## config.mk

```make
export PLATFORM = asap7
export DESIGN_NAME = mult_div_unit
export DESIGN_NICKNAME = d
export VERILOG_FILES = /design/src/rtl/mult_div_unit_pkg.sv /design/src/rtl/mult_div_unit_div_step.sv /design/src/rtl/mult_div_unit.sv
export SDC_FILE = /design/constraint.sdc
export NUM_CORES = 1
export LEC_CHECK = 0
export ABC_AREA = 1
export BUFFER_PORTS_ARGS = -buffer_cell BUFx2_ASAP7_75t_R
export CAP_MARGIN = 5
export CORE_AREA = 1.2 1.2 22.1 30.6
export CORNER = WC
export CTS_CLUSTER_DIAMETER = 30
export CTS_CLUSTER_SIZE = 10
export DETAILED_ROUTE_END_ITERATION = 8
export DIE_AREA = 0 0 23.3 31.8
export PLACE_DENSITY = 0.8
export SLEW_MARGIN = 15
export SYNTH_ARGS = -nofsm -noshare
export SYNTH_HDL_FRONTEND = slang
export SYNTH_SLANG_ARGS = --single-unit
export TNS_END_PERCENT = 50
```

## constraint.sdc

```tcl
# times in ps, capacitances in fF
create_clock -name clk -period 530 [get_ports clk]
set_input_delay 53 -clock clk [delete_from_list [all_inputs] [get_ports clk]]
set_output_delay 53 -clock clk [all_outputs]
set_load 2 [all_outputs]
```

## src/rtl/mult_div_unit_pkg.sv

```systemverilog
// Shared definitions for the iterative multiply/divide engine: operation
// encodings, FSM state encoding, bus widths and small decode helpers.
package mult_div_unit_pkg;

  // Native datapath width and the packed {hi, lo} result width.
  localparam int DATA_BUS     = 32;
  localparam int MULT_DIV_BUS = 2 * DATA_BUS;

  // Operation encodings as presented by EX on the op port.
  localparam logic [1:0] MD_OP_MULT  = 2'b00;
  localparam logic [1:0] MD_OP_MULTU = 2'b01;
  localparam logic [1:0] MD_OP_DIV   = 2'b10;
  localparam logic [1:0] MD_OP_DIVU  = 2'b11;

  // State encoding, kept as plain constants so other blocks can refer to it.
  localparam logic [2:0] MD_ST_IDLE = 3'd0;
  localparam logic [2:0] MD_ST_MUL  = 3'd1;
  localparam logic [2:0] MD_ST_DIV  = 3'd2;
  localparam logic [2:0] MD_ST_FIX  = 3'd3;
  localparam logic [2:0] MD_ST_DONE = 3'd4;

  typedef enum logic [2:0] {
    ST_IDLE = MD_ST_IDLE,
    ST_MUL  = MD_ST_MUL,
    ST_DIV  = MD_ST_DIV,
    ST_FIX  = MD_ST_FIX,
    ST_DONE = MD_ST_DONE
  } md_state_e;

  // Divide operations have the upper op bit set.
  function automatic logic op_is_div(input logic [1:0] op);
    return (op == MD_OP_DIV) || (op == MD_OP_DIVU);
  endfunction

  // Signed operations have the lower op bit clear.
  function automatic logic op_is_signed(input logic [1:0] op);
    return (op == MD_OP_MULT) || (op == MD_OP_DIV);
  endfunction

endpackage

```

## src/rtl/mult_div_unit_div_step.sv

```systemverilog
// One iteration of restoring division: shift the next dividend bit into the
// partial remainder and subtract the divisor when it fits.
module div_restoring_step
  import mult_div_unit_pkg::*;
#(
  parameter int DATA_WIDTH = DATA_BUS
) (
  input  logic [DATA_WIDTH-1:0] rem,
  input  logic                  dividend_bit,
  input  logic [DATA_WIDTH-1:0] divisor,
  output logic [DATA_WIDTH-1:0] rem_next,
  output logic                  quot_bit
);

  logic [DATA_WIDTH:0] shifted;
  logic [DATA_WIDTH:0] diff;

  // The remainder is always below the divisor, so the shifted value is below
  // twice the divisor and the top bit of the difference is a clean borrow.
  always_comb begin
    shifted  = {rem, dividend_bit};
    diff     = shifted - {1'b0, divisor};
    quot_bit = ~diff[DATA_WIDTH];
    rem_next = quot_bit ? diff[DATA_WIDTH-1:0] : shifted[DATA_WIDTH-1:0];
  end

endmodule

```

## src/rtl/mult_div_unit.sv

```systemverilog
// Iterative multiply/divide engine for the EX stage HI/LO path. Works on
// operand magnitudes and applies signs in a final FIX cycle.
module mult_div_unit
  import mult_div_unit_pkg::*;
#(
  parameter int DATA_WIDTH = DATA_BUS,
  parameter int FAST_MUL   = 0,
  parameter int CNT_WIDTH  = $clog2(DATA_WIDTH) + 1
) (
  input  logic                      clk,
  input  logic                      rst,
  input  logic                      flush,
  input  logic                      start,
  input  logic [1:0]                op,
  input  logic [DATA_WIDTH-1:0]     operand_1,
  input  logic [DATA_WIDTH-1:0]     operand_2,
  input  logic                      hold,
  output logic                      busy,
  output logic                      done,
  output logic [2*DATA_WIDTH-1:0]   result
);

  localparam int W = DATA_WIDTH;
  localparam logic [CNT_WIDTH-1:0] CNT_LOAD = CNT_WIDTH'(DATA_WIDTH);
  localparam logic [CNT_WIDTH-1:0] CNT_LAST = CNT_WIDTH'(1);

  md_state_e            state;
  logic [CNT_WIDTH-1:0] counter;
  logic                 neg_a;
  logic                 neg_b;
  logic                 is_div;
  logic [W-1:0]         abs_a;
  logic [W-1:0]         abs_b;
  // acc is {hi, lo}: multiply keeps the running sum in hi and the multiplier
  // shifting out of lo; divide keeps the remainder in hi and the dividend
  // shifting out of lo while quotient bits shift in.
  logic [2*W-1:0]       acc;

  logic                 sign_1;
  logic                 sign_2;
  logic [W-1:0]         in_abs_1;
  logic [W-1:0]         in_abs_2;
  logic [W:0]           mul_sum;
  logic [2*W-1:0]       mul_next;
  logic [2*W-1:0]       fast_prod;
  logic [W-1:0]         div_rem_next;
  logic                 div_quot_bit;
  logic [2*W-1:0]       div_next;
  logic [2*W-1:0]       fix_prod;
  logic [W-1:0]         fix_quot;
  logic [W-1:0]         fix_rem;

  div_restoring_step #(
    .DATA_WIDTH(W)
  ) u_div_step (
    .rem          (acc[2*W-1:W]),
    .dividend_bit (acc[W-1]),
    .divisor      (abs_b),
    .rem_next     (div_rem_next),
    .quot_bit     (div_quot_bit)
  );

  // Operand magnitudes, per-cycle datapath updates and sign correction.
  always_comb begin
    sign_1    = op_is_signed(op) & operand_1[W-1];
    sign_2    = op_is_signed(op) & operand_2[W-1];
    in_abs_1  = sign_1 ? -operand_1 : operand_1;
    in_abs_2  = sign_2 ? -operand_2 : operand_2;
    mul_sum   = {1'b0, acc[2*W-1:W]} + ({1'b0, abs_a} & {(W+1){acc[0]}});
    mul_next  = {mul_sum, acc[W-1:1]};
    fast_prod = {{W{1'b0}}, abs_a} * {{W{1'b0}}, abs_b};
    div_next  = {div_rem_next, acc[W-2:0], div_quot_bit};
    fix_prod  = (neg_a ^ neg_b) ? -acc : acc;
    fix_quot  = (neg_a ^ neg_b) ? -acc[W-1:0] : acc[W-1:0];
    fix_rem   = neg_a ? -acc[2*W-1:W] : acc[2*W-1:W];
  end

  // Control FSM and datapath registers; reset beats flush beats normal flow.
  always_ff @(posedge clk) begin
    if (rst) begin
      state   <= ST_IDLE;
      busy    <= 1'b0;
      done    <= 1'b0;
      result  <= '0;
      counter <= '0;
      neg_a   <= 1'b0;
      neg_b   <= 1'b0;
      is_div  <= 1'b0;
      abs_a   <= '0;
      abs_b   <= '0;
      acc     <= '0;
    end else if (flush) begin
      state <= ST_IDLE;
      busy  <= 1'b0;
      done  <= 1'b0;
    end else begin
      case (state)
        ST_IDLE: begin
          if (start) begin
            neg_a   <= sign_1;
            neg_b   <= sign_2;
            abs_a   <= in_abs_1;
            abs_b   <= in_abs_2;
            is_div  <= op_is_div(op);
            counter <= CNT_LOAD;
            acc     <= {{W{1'b0}}, (op_is_div(op) ? in_abs_1 : in_abs_2)};
            if (op_is_div(op) && (operand_2 == '0)) begin
              result <= {operand_1, {W{1'b1}}};
              done   <= 1'b1;
              state  <= ST_DONE;
            end else begin
              busy  <= 1'b1;
              state <= op_is_div(op) ? ST_DIV : ST_MUL;
            end
          end
        end

        ST_MUL: begin
          if (FAST_MUL != 0) begin
            acc   <= fast_prod;
            state <= ST_FIX;
          end else begin
            acc     <= mul_next;
            counter <= counter - CNT_LAST;
            if (counter == CNT_LAST) begin
              state <= ST_FIX;
            end
          end
        end

        ST_DIV: begin
          acc     <= div_next;
          counter <= counter - CNT_LAST;
          if (counter == CNT_LAST) begin
            state <= ST_FIX;
          end
        end

        ST_FIX: begin
          result <= is_div ? {fix_rem, fix_quot} : fix_prod;
          busy   <= 1'b0;
          done   <= 1'b1;
          state  <= ST_DONE;
        end

        ST_DONE: begin
          if (!hold) begin
            done  <= 1'b0;
            state <= ST_IDLE;
          end
        end

        default: begin
          busy  <= 1'b0;
          done  <= 1'b0;
          state <= ST_IDLE;
        end
      endcase
    end
  end

endmodule

```

==> metrics.md, run 1 <==
| Metric | Value |
|---|---|
| Status | `complete, but fails checks` |
| Failing checks | `negative setup slack` |
| Layout area overhead | `20.3%` |
| Clk sink count | `about 200` |
| Syn Inst Count | `2744` |
| Worst EP arrival | `just under 700 ps` |
| Starting Density | `0.497` |
| Pleak | `about 4700 nW` |
| FP Rows | `108` |
| Antenna cell count | `0` |
| Pwr dens | `between 5000 and 6000 nW/um2` |
| Req. time, crit path | `634 ps` |
| Ports | `approximately 140` |
| Routability Congestion | `slightly below 0.7` |
| Die height | `between 30 and 40 um` |
| Starting DRT DRC Count | `about 480` |
| VDD IR max | `between 0.002 and 0.003 V` |
| Flops & latches, synth | `between 200 and 250` |
| Synth Cell Area | `roughly 300 um2` |
| Hold Path Stages | `4` |
| Slew HR | `0.177` |
| RSZ-0062 raised after global routing | `yes` |
| Fmax | `around 1700 MHz` |
| Reg2reg start | `acc[50]` |
| Multi-input gate area | `~210 um2` |
| TritonCTS clock tree | `done` |
| Mean Syn Cell Area | `~0.11 um2` |
| Clk Latency, worst-skew pair | `about 140 ps` |
| Core box area | `around 610 um2` |
| DP HPWL | `between 7 and 8 mm` |
| Clk pin slew, worst setup/hold paths | `about 18 ps` |
| Vias in the first global route | `roughly 25000` |
| Worst Setup Start Kind | `flip-flop` |
| GRT overflow | `0` |
| Port buffer count | `around 140` |
| Cts bufs inserted | `24` |
| Endpoints failing setup | `56` |
| Clock Skew | `between 15 and 20 ps` |
| Vias per cell | `~7.7` |
| Die width | `between 20 and 25 um` |
| Hold Path Class | `in2reg` |
| Vias | `between 20000 and 30000` |
| Layout cell share with drive strength beyond 1 | `0.410` |
| Synth unique cells | `44` |
| Final min period | `roughly 580 ps` |
| Total GRT Usage | `0.152` |
| Synth warnings | `1` |
| Final slew viol count | `0` |
| Most frequent cells in the layout | `582 x BUFx2, 411 x INVx1, 244 x NAND2x1` |
| Max cap viols | `0` |
| CP max FO | `6` |
| Drc violations | `0` |
| Die area | `between 700 and 800 um2` |
| FF/Latch Area | `between 60 and 70 um2` |
| RR Endpoint | `acc[33]` |
| Final WL | `roughly 9.5 mm` |
| Net Count, Synth | `between 2000 and 3000` |
| Commonest non-fill, non-tap cell in the layout | `BUFx2` |
| Post-route cell area | `around 360 um2` |
| Crit. End Element | `flip-flop` |
| FILL cells | `approximately 2800` |
| Worst reg2reg setup slack | `-53 ps` |
| Worst Hold Path EP | `result[53]` |
| First-pass GRT wire length | `~14 mm` |
| Setup TNS | `-1588 ps` |
| Drt first pass iters | `6` |
| Reg2reg path depth | `13` |
| Largest net degree at the start of global routing | `62` |
| Final period util | `1.10` |
| Per-cell routed wire length | `2.68 um` |
| Nets | `3400` |
| Final hold violation count | `0` |
| Primary FF master, synth | `DFFHQNx1` |
| Dpl ws | `-42.3 ps` |
| Hold_sp | `rst` |
| Async set or reset register ratio after synthesis | `0` |
| Sequential area share after synthesis | `0.199` |
| H-tree Lvls | `1` |
| Bufs on Longest Clock Path | `3` |
| Worst setup margin | `-52.6 ps` |
| Critical path type | `reg2reg` |
| Post-place instance area | `345 um2` |
| Root Buffer | `BUFx8` |
| Remaining antenna violation count after routing | `0` |
| Slew of the pin with the lowest slew margin | `between 200 and 300 ps` |
-- cell usage after synthesis (all sizes together), types with 44 or more instances --
| library cell | count | share of area |
|---|---|---|
| INV | 442 | 0.064 |
| XOR2 | 127 | 0.067 |
| OA21 | 224 | 0.076 |
| AND2 | 126 | 0.037 |
| OR3 | 44 | 0.013 |
| AOI21 | 238 | 0.092 |
| AND3 | 81 | 0.024 |
| OAI21 | 168 | 0.065 |
| NOR2 | 228 | 0.068 |
| DFFHQN | 206 | 0.20 |
| NAND2 | 272 | 0.080 |
| AO21 | 210 | 0.061 |
| BUF | 143 | 0.040 |
-- sequential cells by signal, indices dropped and copies added (netlist names) --
signal,cells
abs_a,32
abs_b,32
acc,64
busy,1
counter,6
done,1
is_div,1
neg_a,1
neg_b,1
result,64
state,3
-- per-layer routing --
layer | share of wire | track usage | vias to the layer above | wire length [um]
M1 | - | - | 10100 | -
M2 | 0.27 | 0.278 | 14400 | 2570
M3 | 0.53 | 0.343 | 2209 | 5040
M4 | 0.12 | 0.0327 | 386 | 1120
M5 | 0.075 | 0.0706 | 10 | 710
M6 | 0.00084 | 0.00144 | 10 | 8
M7 | 0.0073 | 0.00933 | - | 69
-- worst max path at each step --
stage                     startpoint  slack [ps]       to  cells past startpoint
after floorplan              acc[31]         -52  acc[37]                     14
after global placement        acc[0]         -36  acc[62]                     13
after detailed placement      acc[0]         -42  acc[59]                     14
after CTS                    acc[52]         -42  acc[33]                     13
after global routing         acc[31]         -58  acc[54]                     15
final                        acc[50]         -53  acc[33]                     13
-- kinds of logic (layout without fill, tap and decap cells) --
kind of cell | after synthesis | count (layout) | synth area share
DFF | 206 | 206 | 0.199
xor gates and xnor gates | 169 | 169 | 0.0902
AOI/OAI and AO/OA | 964 | 964 | 0.355
and+or+nand+nor | 806 | 806 | 0.245
adders and majority gates | 14 | 14 | 0.00656
buffers and inverters | 585 | 1177 | 0.104
-- worst max-delay path, cell delays in order (launching register included) --
cell,delay (ps)
DFFHQNx1,98
XNOR2x2,72
NAND2x2,24
INVx2,18
NAND2x1,25
NOR2x1,26
AND2x2,39
OAI21x1,24
NAND2x1,22
XOR2x2,72
BUFx6f,44
NAND2x2,16
AO21x1,39
AOI21x1,20
-- repair_timing --
item,CTS,global route
resized for setup,60,33
hold buffers,47,0
pin swaps,52,45
setup buffers,23,15
gates cloned,3,0
setup endpoints to repair,65,65
endpoints found under the hold margin,59,0
-- power by group --
part	switching, mW	leakage, nW	internal (mW)	total [mW]
sequential	0.0274	547	0.417	0.445
combinational	0.545	4020	0.450	0.999
clock	0.156	175	0.251	0.407
total	0.729	4740	1.12	1.85
-- area by class of cell --
cell class              count  area share
flip-flops and latches    206       0.165
clock buffers              34      0.0227
inverters                 442      0.0545
clock inverters             1    0.000201
well taps                 216      0.0173
multi-input cells        1953       0.587
repair buffers            700       0.153
-- metrics by stage --
step,hold WS [ps],std cells,util,power (mW)
final,3.89,3552,0.598,1.85
after detailed placement,79.2,3429,0.567,1.38
after global routing,2.59,3552,0.598,1.89
after CTS,0.429,3537,0.594,1.82
after floorplan,62.5,2744,-,1.15
after global placement,76.8,3429,0.567,1.37
Note: power is estimated with default switching activity, not from simulation.
==> inputs of run 2 (changes only) <==
PLACE_DENSITY = 0.83   (was 0.8)
==> run 2 against run 1 <==
- the run still ends with negative setup slack unresolved
- maximum frequency rose by 0.72%
- critical endpoint is now result[51]
- total power fell by 0.76%
- die area did not move
- count of clock-buffer cells in the layout did not move
- final cell count fell by 0.96%
- sequential power barely moved
- setup slack improved by 4.2 ps
- sequential share of layout area rose by 0.082 points
- clock skew fell by 1.9 ps
- global-route usage fell by 0.78 points
==> metrics.md, run 2 (synthesis gave the netlist of run 1 again) <==
| Metric | Value |
|---|---|
| Multi-input gate area | `214 um2 (+0.17%)` |
| TritonCTS clock tree | `done` |
| Slew HR | `0.107 (-0.0703)` |
| Status | `complete, but fails checks` |
| Drt first pass iters | `5 (-1)` |
| Die height | `31.8 um (unchanged)` |
| GRT overflow | `0 (unchanged)` |
| H-tree Lvls | `1 (unchanged)` |
| Nets | `3366 (-1.0%)` |
| FILL cells | `2815 (+1.8%)` |
| Drc violations | `0 (unchanged)` |
| Cts bufs inserted | `24 (unchanged)` |
| Endpoints failing setup | `66 (+18%)` |
| Final hold violation count | `0 (unchanged)` |
| Fin cells | `3518 (-0.96%)` |
| Worst setup margin | `-48.5 ps (+4.18 ps)` |
| Clk pin slew, worst setup/hold paths | `18 ps (about the same)` |
| Worst reg2reg setup slack | `-48 ps (+4 ps)` |
| Total GRT Usage | `0.144 (-0.00776)` |
| Critical path's largest stage delay | `99 ps (about the same)` |
| Per-cell routed wire length | `2.62 um (-2.0%)` |
| Power consumption | `1.84 mW (-0.76%)` |
| M4 wire len | `1.06 mm (-4.7%)` |
| Antenna cell count | `0 (unchanged)` |
| WP buf/inv | `3 (+1)` |
| Port buffer count | `136 (unchanged)` |
| Final slew viol count | `0 (unchanged)` |
| Routed M3 length | `4.97 mm (-1.3%)` |
| CP max FO | `4 (-2)` |
| CP top delay family | `simple AND/OR/NAND/NOR gates` |
| RR Endpoint | `result[51]` |
| Pwr dens | `5080 nW/um2 (-0.25%)` |
| Slew of the pin with the lowest slew margin | `286 ps (+22.5 ps)` |
| M2 Routed Length | `2.51 mm (-2.5%)` |
| Hold_sp | `operand_2[26]` |
| Max cap viols | `0 (unchanged)` |
| FP Rows | `108 (unchanged)` |
| Worst Setup Start Kind | `flip-flop` |
| Critical path depth in cells | `14 (+1)` |
| Post-route cell area | `362 um2 (-0.52%)` |
| Worst path slowest cell | `DFFHQNx2` |
| Worst-path cell chain | `BUFx6f -> BUFx6f -> NAND2x2 -> NOR2x2 -> NAND3x1 -> BUFx3 -> NOR3x2 -> NAND2x2 -> OAI21x1 -> NAND2x1 -> OAI21x1 -> XOR2x2 -> OAI21x1 -> AOI21x1` |
| Layout area overhead | `19.6%` |
| Vias per cell | `7.68 (+0.34%)` |
| Vias | `27000 (-0.63%)` |
| Failing checks | `negative setup slack` |
| Crit. End Element | `flip-flop` |
| Core box area | `608 um2 (unchanged)` |
| Hold Path Stages | `4 (unchanged)` |
| Final min period | `578 ps (-4.18 ps)` |
| Critical path type | `reg2reg` |
| Routability Congestion | `0.678 (-1.9%)` |
| Top Registers | `acc x64, result x64` |
| Starting Density | `0.497 (unchanged)` |
| Remaining antenna violation count after routing | `0 (unchanged)` |
| Crit path top cell by count | `OAI21x1` |
| Die width | `23.3 um (unchanged)` |
| Clock Skew | `14.7 ps (-1.90 ps)` |
| Clk sink count | `206 (unchanged)` |
| Reg2reg path depth | `14 (+1)` |
| Dpl ws | `-37.4 ps (+4.87 ps)` |
| Commonest non-fill, non-tap cell in the layout | `BUFx2` |
| Req. time, crit path | `627 ps (-7 ps)` |
| Final period util | `1.09 (-0.00789)` |
| DP HPWL | `7.49 mm (-5.3%)` |
| Worst Hold Path EP | `abs_b[26]` |
| Root Buffer | `BUFx8` |
| FF/Latch Area | `60.1 um2 (about the same)` |
| Layout cell share with drive strength beyond 1 | `0.406 (-0.00456)` |
| Cell Count Post-Placement | `3407 (-0.64%)` |
| Vias in the first global route | `24200 (-4.0%)` |
| Post-place instance area | `343 um2 (-0.52%)` |
| Most frequent cells in the layout | `551 x BUFx2, 411 x INVx1, 238 x AOI21x1, 238 x NAND2x1, 224 x OA21x2` |
| Largest net degree at the start of global routing | `77 (+24%)` |
| Die area | `741 um2 (unchanged)` |
| Bufs on Longest Clock Path | `3 (unchanged)` |
| Clk Latency, worst-skew pair | `138 ps (about the same)` |
| Reg2reg start | `acc[0]` |
| First-pass GRT wire length | `13.2 mm (-5.3%)` |
| VDD IR max | `0.00302 V (+1.9%)` |
| Ports | `137 (unchanged)` |
| RSZ-0062 raised after global routing | `yes` |
| Final WL | `9.23 mm (-3.0%)` |
| Worst EP arrival | `675 ps (-11 ps)` |
| Hold Path Class | `in2reg` |
| Starting DRT DRC Count | `539 (+13%)` |
| DR top layer | `M7` |
| Pleak | `4720 nW (-0.45%)` |
| Fmax | `1730 MHz (+0.72%)` |
-- run 2: cell count changes in the layout (fill, tap and decap cells not counted), sizes merged --
cell | before | now
BUF | 734 | 700
-- run 2: worst max-delay path by stage --
stage / start / end / slack (ps)
2_1_floorplan: acc[31] / acc[37] / -52
3_3_place_gp: acc[0] / result[44] / -28
3_5_place_dp: acc[0] / result[44] / -37
4_1_cts: acc[0] / acc[55] / -32
5_1_grt: acc[0] / result[51] / -58
6_report: acc[0] / result[51] / -48
-- run 2: what timing repair did --
| item | 4_1_cts | 5_1_grt |
|---|---|---|
| cloned | 0 | 5 |
| hold buffers | 36 | 1 |
| pin swaps | 37 | 89 |
| setup buffers | 13 | 21 |
| hold endpoints to repair | 37 | 1 |
| endpoints found under the setup margin | 67 | 63 |
| resized for setup | 41 | 72 |
-- run 2: worst register-to-register path, delay by kind of cell, from the launching register on --
kind	cells	stage delay, ps
AO/OA/AOI/OAI	4	91
XOR/XNOR	1	53
buffers and inverters	3	111
flip-flops	1	99
AND/OR/NAND/NOR	6	187
-- run 2: through the flow --
stage / utilization / hold slack (ps) / TNS, ps
global placement: 0.564 / 77.3 / -901
floorplan: - / 62.5 / -1435
detailed placement: 0.564 / 79.6 / -1364
CTS: 0.586 / 0.237 / -621
finish: 0.595 / 2.37 / -1869
global route: 0.595 / 0.897 / -2531
-- run 2: report_power, final --
part           internal [mW]  switching [mW]  leakage (nW)
Clock                  0.251           0.160           175
Sequential             0.417          0.0261           547
Combinational          0.441           0.538          4000
-- run 2: metal layers --
metal / global-route usage / vias to the layer above
M1: - / 10100
M2: 0.266 / 14400
M3: 0.333 / 2183
M4: 0.0256 / 405
M5: 0.0672 / 4
M6: 0 / 2
M7: 0 / -
-- run 2: cell type report --
type,instances,share of cell area
clock buffers,34,0.0228
multi-input cells,1953,0.591
flip-flops and latches,206,0.166
well taps,216,0.0174
clock inverters,1,0.000202
inverters,442,0.0548
repair buffers,666,0.148
==> inputs of run 3 (changes only) <==
BUFFER_PORTS_ARGS = -buffer_cell BUFx3_ASAP7_75t_R   (was -buffer_cell BUFx2_ASAP7_75t_R)
==> run 3 against run 2 <==
- the flow still finishes with violations (negative setup slack)
- via count decreased by 1.0%
- die area unchanged
- register-to-register slack improved by 5 ps
- flip-flop and latch count unchanged
- first-iteration DRC count decreased by 2.6%
- sequential power hardly changed
- largest power group unchanged
- wire length shrank 2.0%
- clock skew increased by 2.5 ps
- utilization rose by 0.17 points
- critical path depth up 1
- combinational power about the same
- highest routed layer is now M5
- largest cell class unchanged
- maximum frequency increased by 0.90%
==> metrics.md, run 3 (synthesis gave the netlist of run 1 again) <==
| Metric | Value |
|---|---|
| Status | `complete, but fails checks` |
| Util after Layout | `0.597 (+0.00173)` |
| Worst Setup Start Kind | `flip-flop` |
| Final WL | `9.05 mm (-2.0%)` |
| Total GRT Usage | `0.144 (+0.000193)` |
| Die width | `23.3 um (unchanged)` |
| Post-route cell area | `363 um2 (+0.29%)` |
| VDD IR max | `0.00301 V (about the same)` |
| Slew of the pin with the lowest slew margin | `267 ps (-18.7 ps)` |
| GR M2 Demand/Resource | `0.266 (about the same)` |
| FILL cells | `2804 (-0.39%)` |
| Dpl ws | `-33.7 ps (+3.67 ps)` |
| GR peak layer | `M3` |
| H-tree Lvls | `1 (unchanged)` |
| Most frequent cells in the layout | `433 x BUFx2, 413 x INVx1, 248 x NAND2x1` |
| Antenna cell count | `0 (unchanged)` |
| Commonest non-fill, non-tap cell in the layout | `BUFx2` |
| Final min period | `573 ps (-5.14 ps)` |
| Remaining antenna violation count after routing | `0 (unchanged)` |
| Cts bufs inserted | `24 (unchanged)` |
| CP max FO | `4 (unchanged)` |
| Post-place instance area | `344 um2 (+0.43%)` |
| Die height | `31.8 um (unchanged)` |
| Vias in the first global route | `24600 (+1.4%)` |
| Req. time, crit path | `625 ps (-2 ps)` |
| First-pass GRT wire length | `13.3 mm (+0.23%)` |
| Switch Pwr | `0.715 mW (-1.2%)` |
| Hold Path Class | `in2reg` |
| Drt first pass iters | `4 (-1)` |
| Failing checks | `negative setup slack` |
| Pleak | `4800 nW (+1.7%)` |
| Slew HR | `0.165 (+0.0585)` |
| Final hold violation count | `0 (unchanged)` |
| Clock Skew | `17.1 ps (+2.46 ps)` |
| Die area | `741 um2 (unchanged)` |
| Clk Latency, worst-skew pair | `138 ps (about the same)` |
| Drc violations | `0 (unchanged)` |
| Largest net degree at the start of global routing | `77 (unchanged)` |
| Worst EP arrival | `668 ps (-7 ps)` |
| Max cap viols | `0 (unchanged)` |
| Port buffer count | `136 (unchanged)` |
| Core box area | `608 um2 (unchanged)` |
| Clk sink count | `206 (unchanged)` |
| DP HPWL | `7.40 mm (-1.1%)` |
| Ports | `137 (unchanged)` |
| FP Rows | `108 (unchanged)` |
| Bufs on Longest Clock Path | `3 (unchanged)` |
| Pwr dens | `5060 nW/um2 (-0.33%)` |
| Comb power frac | `0.536 (about the same)` |
| Fin Hold WS | `0.369 ps (-2.00 ps)` |
| RSZ-0062 raised after global routing | `yes` |
| Vias per cell | `7.58 (-1.2%)` |
| Routability Congestion | `0.663 (-2.3%)` |
| Setup TNS | `-1394 ps (+475 ps)` |
| Clk pin slew, worst setup/hold paths | `18 ps (about the same)` |
| Per-cell routed wire length | `2.57 um (-2.2%)` |
| Cell Int Power | `1.12 mW (+0.71%)` |
| Layout cell share with drive strength beyond 1 | `0.401 (-0.00418)` |
| Crit. End Element | `flip-flop` |
| Flop pwr share | `0.241 (about the same)` |
| Root Buffer | `BUFx8` |
| Fmax | `1740 MHz (+0.90%)` |
| Layout area overhead | `20.0%` |
| Vias | `26700 (-1.0%)` |
| Final slew viol count | `0 (unchanged)` |
| M3 Use GR | `0.331 (-0.00151)` |
| Clock power frac | `0.223 (about the same)` |
| Endpoints failing setup | `66 (unchanged)` |
| Starting DRT DRC Count | `525 (-2.6%)` |
| Nets | `3373 (+0.21%)` |
| Final period util | `1.08 (-0.00971)` |
| GRT overflow | `0 (unchanged)` |
| Top Registers | `acc x64, result x64` |
| TritonCTS clock tree | `done` |
| Critical path type | `reg2reg` |
| Switching share of power | `0.389 (-0.00463)` |
| Starting Density | `0.497 (unchanged)` |
| Routing usage on M4 | `0.0249 (-0.000682)` |
| Worst setup margin | `-43.3 ps (+5.14 ps)` |
## run 3: cell types whose count changed in the layout (fill, tap and decap cells not counted), moves of 3 or more
cell	before	now
INVx2	30	27
NAND2x1	238	248
BUFx3	74	206
NOR2x2	22	14
BUFx2	551	433
BUFx4f	4	1
AND3x4	1	6
AND3x1	77	72
NOR2x1	206	214
BUFx6f	40	36
NAND2x2	34	24
## run 3: final timing paths
kind / start / end / slack (ps) / cells past startpoint
setup / recovery: acc[0] / result[62] / -43 / 15
hold / removal: operand_2[16] / abs_b[16] / 0.4 / 4
setup reg to reg: acc[0] / result[62] / -43 / 15
hold reg to reg: abs_a[27] / abs_a[27] / 78 / 1
## run 3: repair_timing
action | 4_1_cts | 5_1_grt
setup buffers | 22 | 10
pin swaps | 54 | 29
hold endpoints to repair | 56 | 2
hold buffers | 48 | 2
resized for setup | 72 | 20
cloned | 3 | 0
setup endpoints to repair | 64 | 68
## run 3: area by class of cell
class | count | area [um2] | area share
multi-input combinational | 1953 | 213 | 0.587
sequential | 206 | 60.1 | 0.166
timing repair buffer | 673 | 55.3 | 0.152
inverter | 442 | 19.8 | 0.0546
clock buffer | 34 | 8.24 | 0.0227
tap | 216 | 6.30 | 0.0174
clock inverter | 1 | 0.0729 | 0.000201
## run 3: critical path, stage by stage (launching register included)
cell and delay [ps]:
DFFHQNx2 116, BUFx6f 42, NAND2x2 21, NOR2x2 30, INVx2 19, NOR2x1 21
NAND2x1 28, OAI21x1 28, NAND2x1 34, NOR2x1 33, NAND2x1 40, INVx2 21
AOI21x1 25, AND2x2 37, OAI21x1 15, AOI21x1 20
## run 3: power groups by stage
stage | Clock [mW] | Sequential, mW | Combinational (mW)
2_1_floorplan | 0 | 0.449 | 0.700
3_3_place_gp | 0 | 0.452 | 0.914
3_5_place_dp | 0 | 0.452 | 0.921
4_1_cts | 0.406 | 0.443 | 0.958
5_1_grt | 0.419 | 0.445 | 1.01
6_report | 0.409 | 0.443 | 0.984
## run 3: metal layers
layer,share of wire,up-vias,wire length (um)
M2,0.28,14300,2500
M4,0.11,341,962
M7,0,-,0
M1,-,10100,-
M6,0,0,0
M5,0.077,0,693
M3,0.54,2052,4890
## run 3: metrics by stage
step | instances | total power, mW
floorplan | 2744 | 1.15
global placement | 3405 | 1.37
detailed placement | 3405 | 1.37
CTS | 3513 | 1.81
global route | 3525 | 1.88
finish | 3525 | 1.84
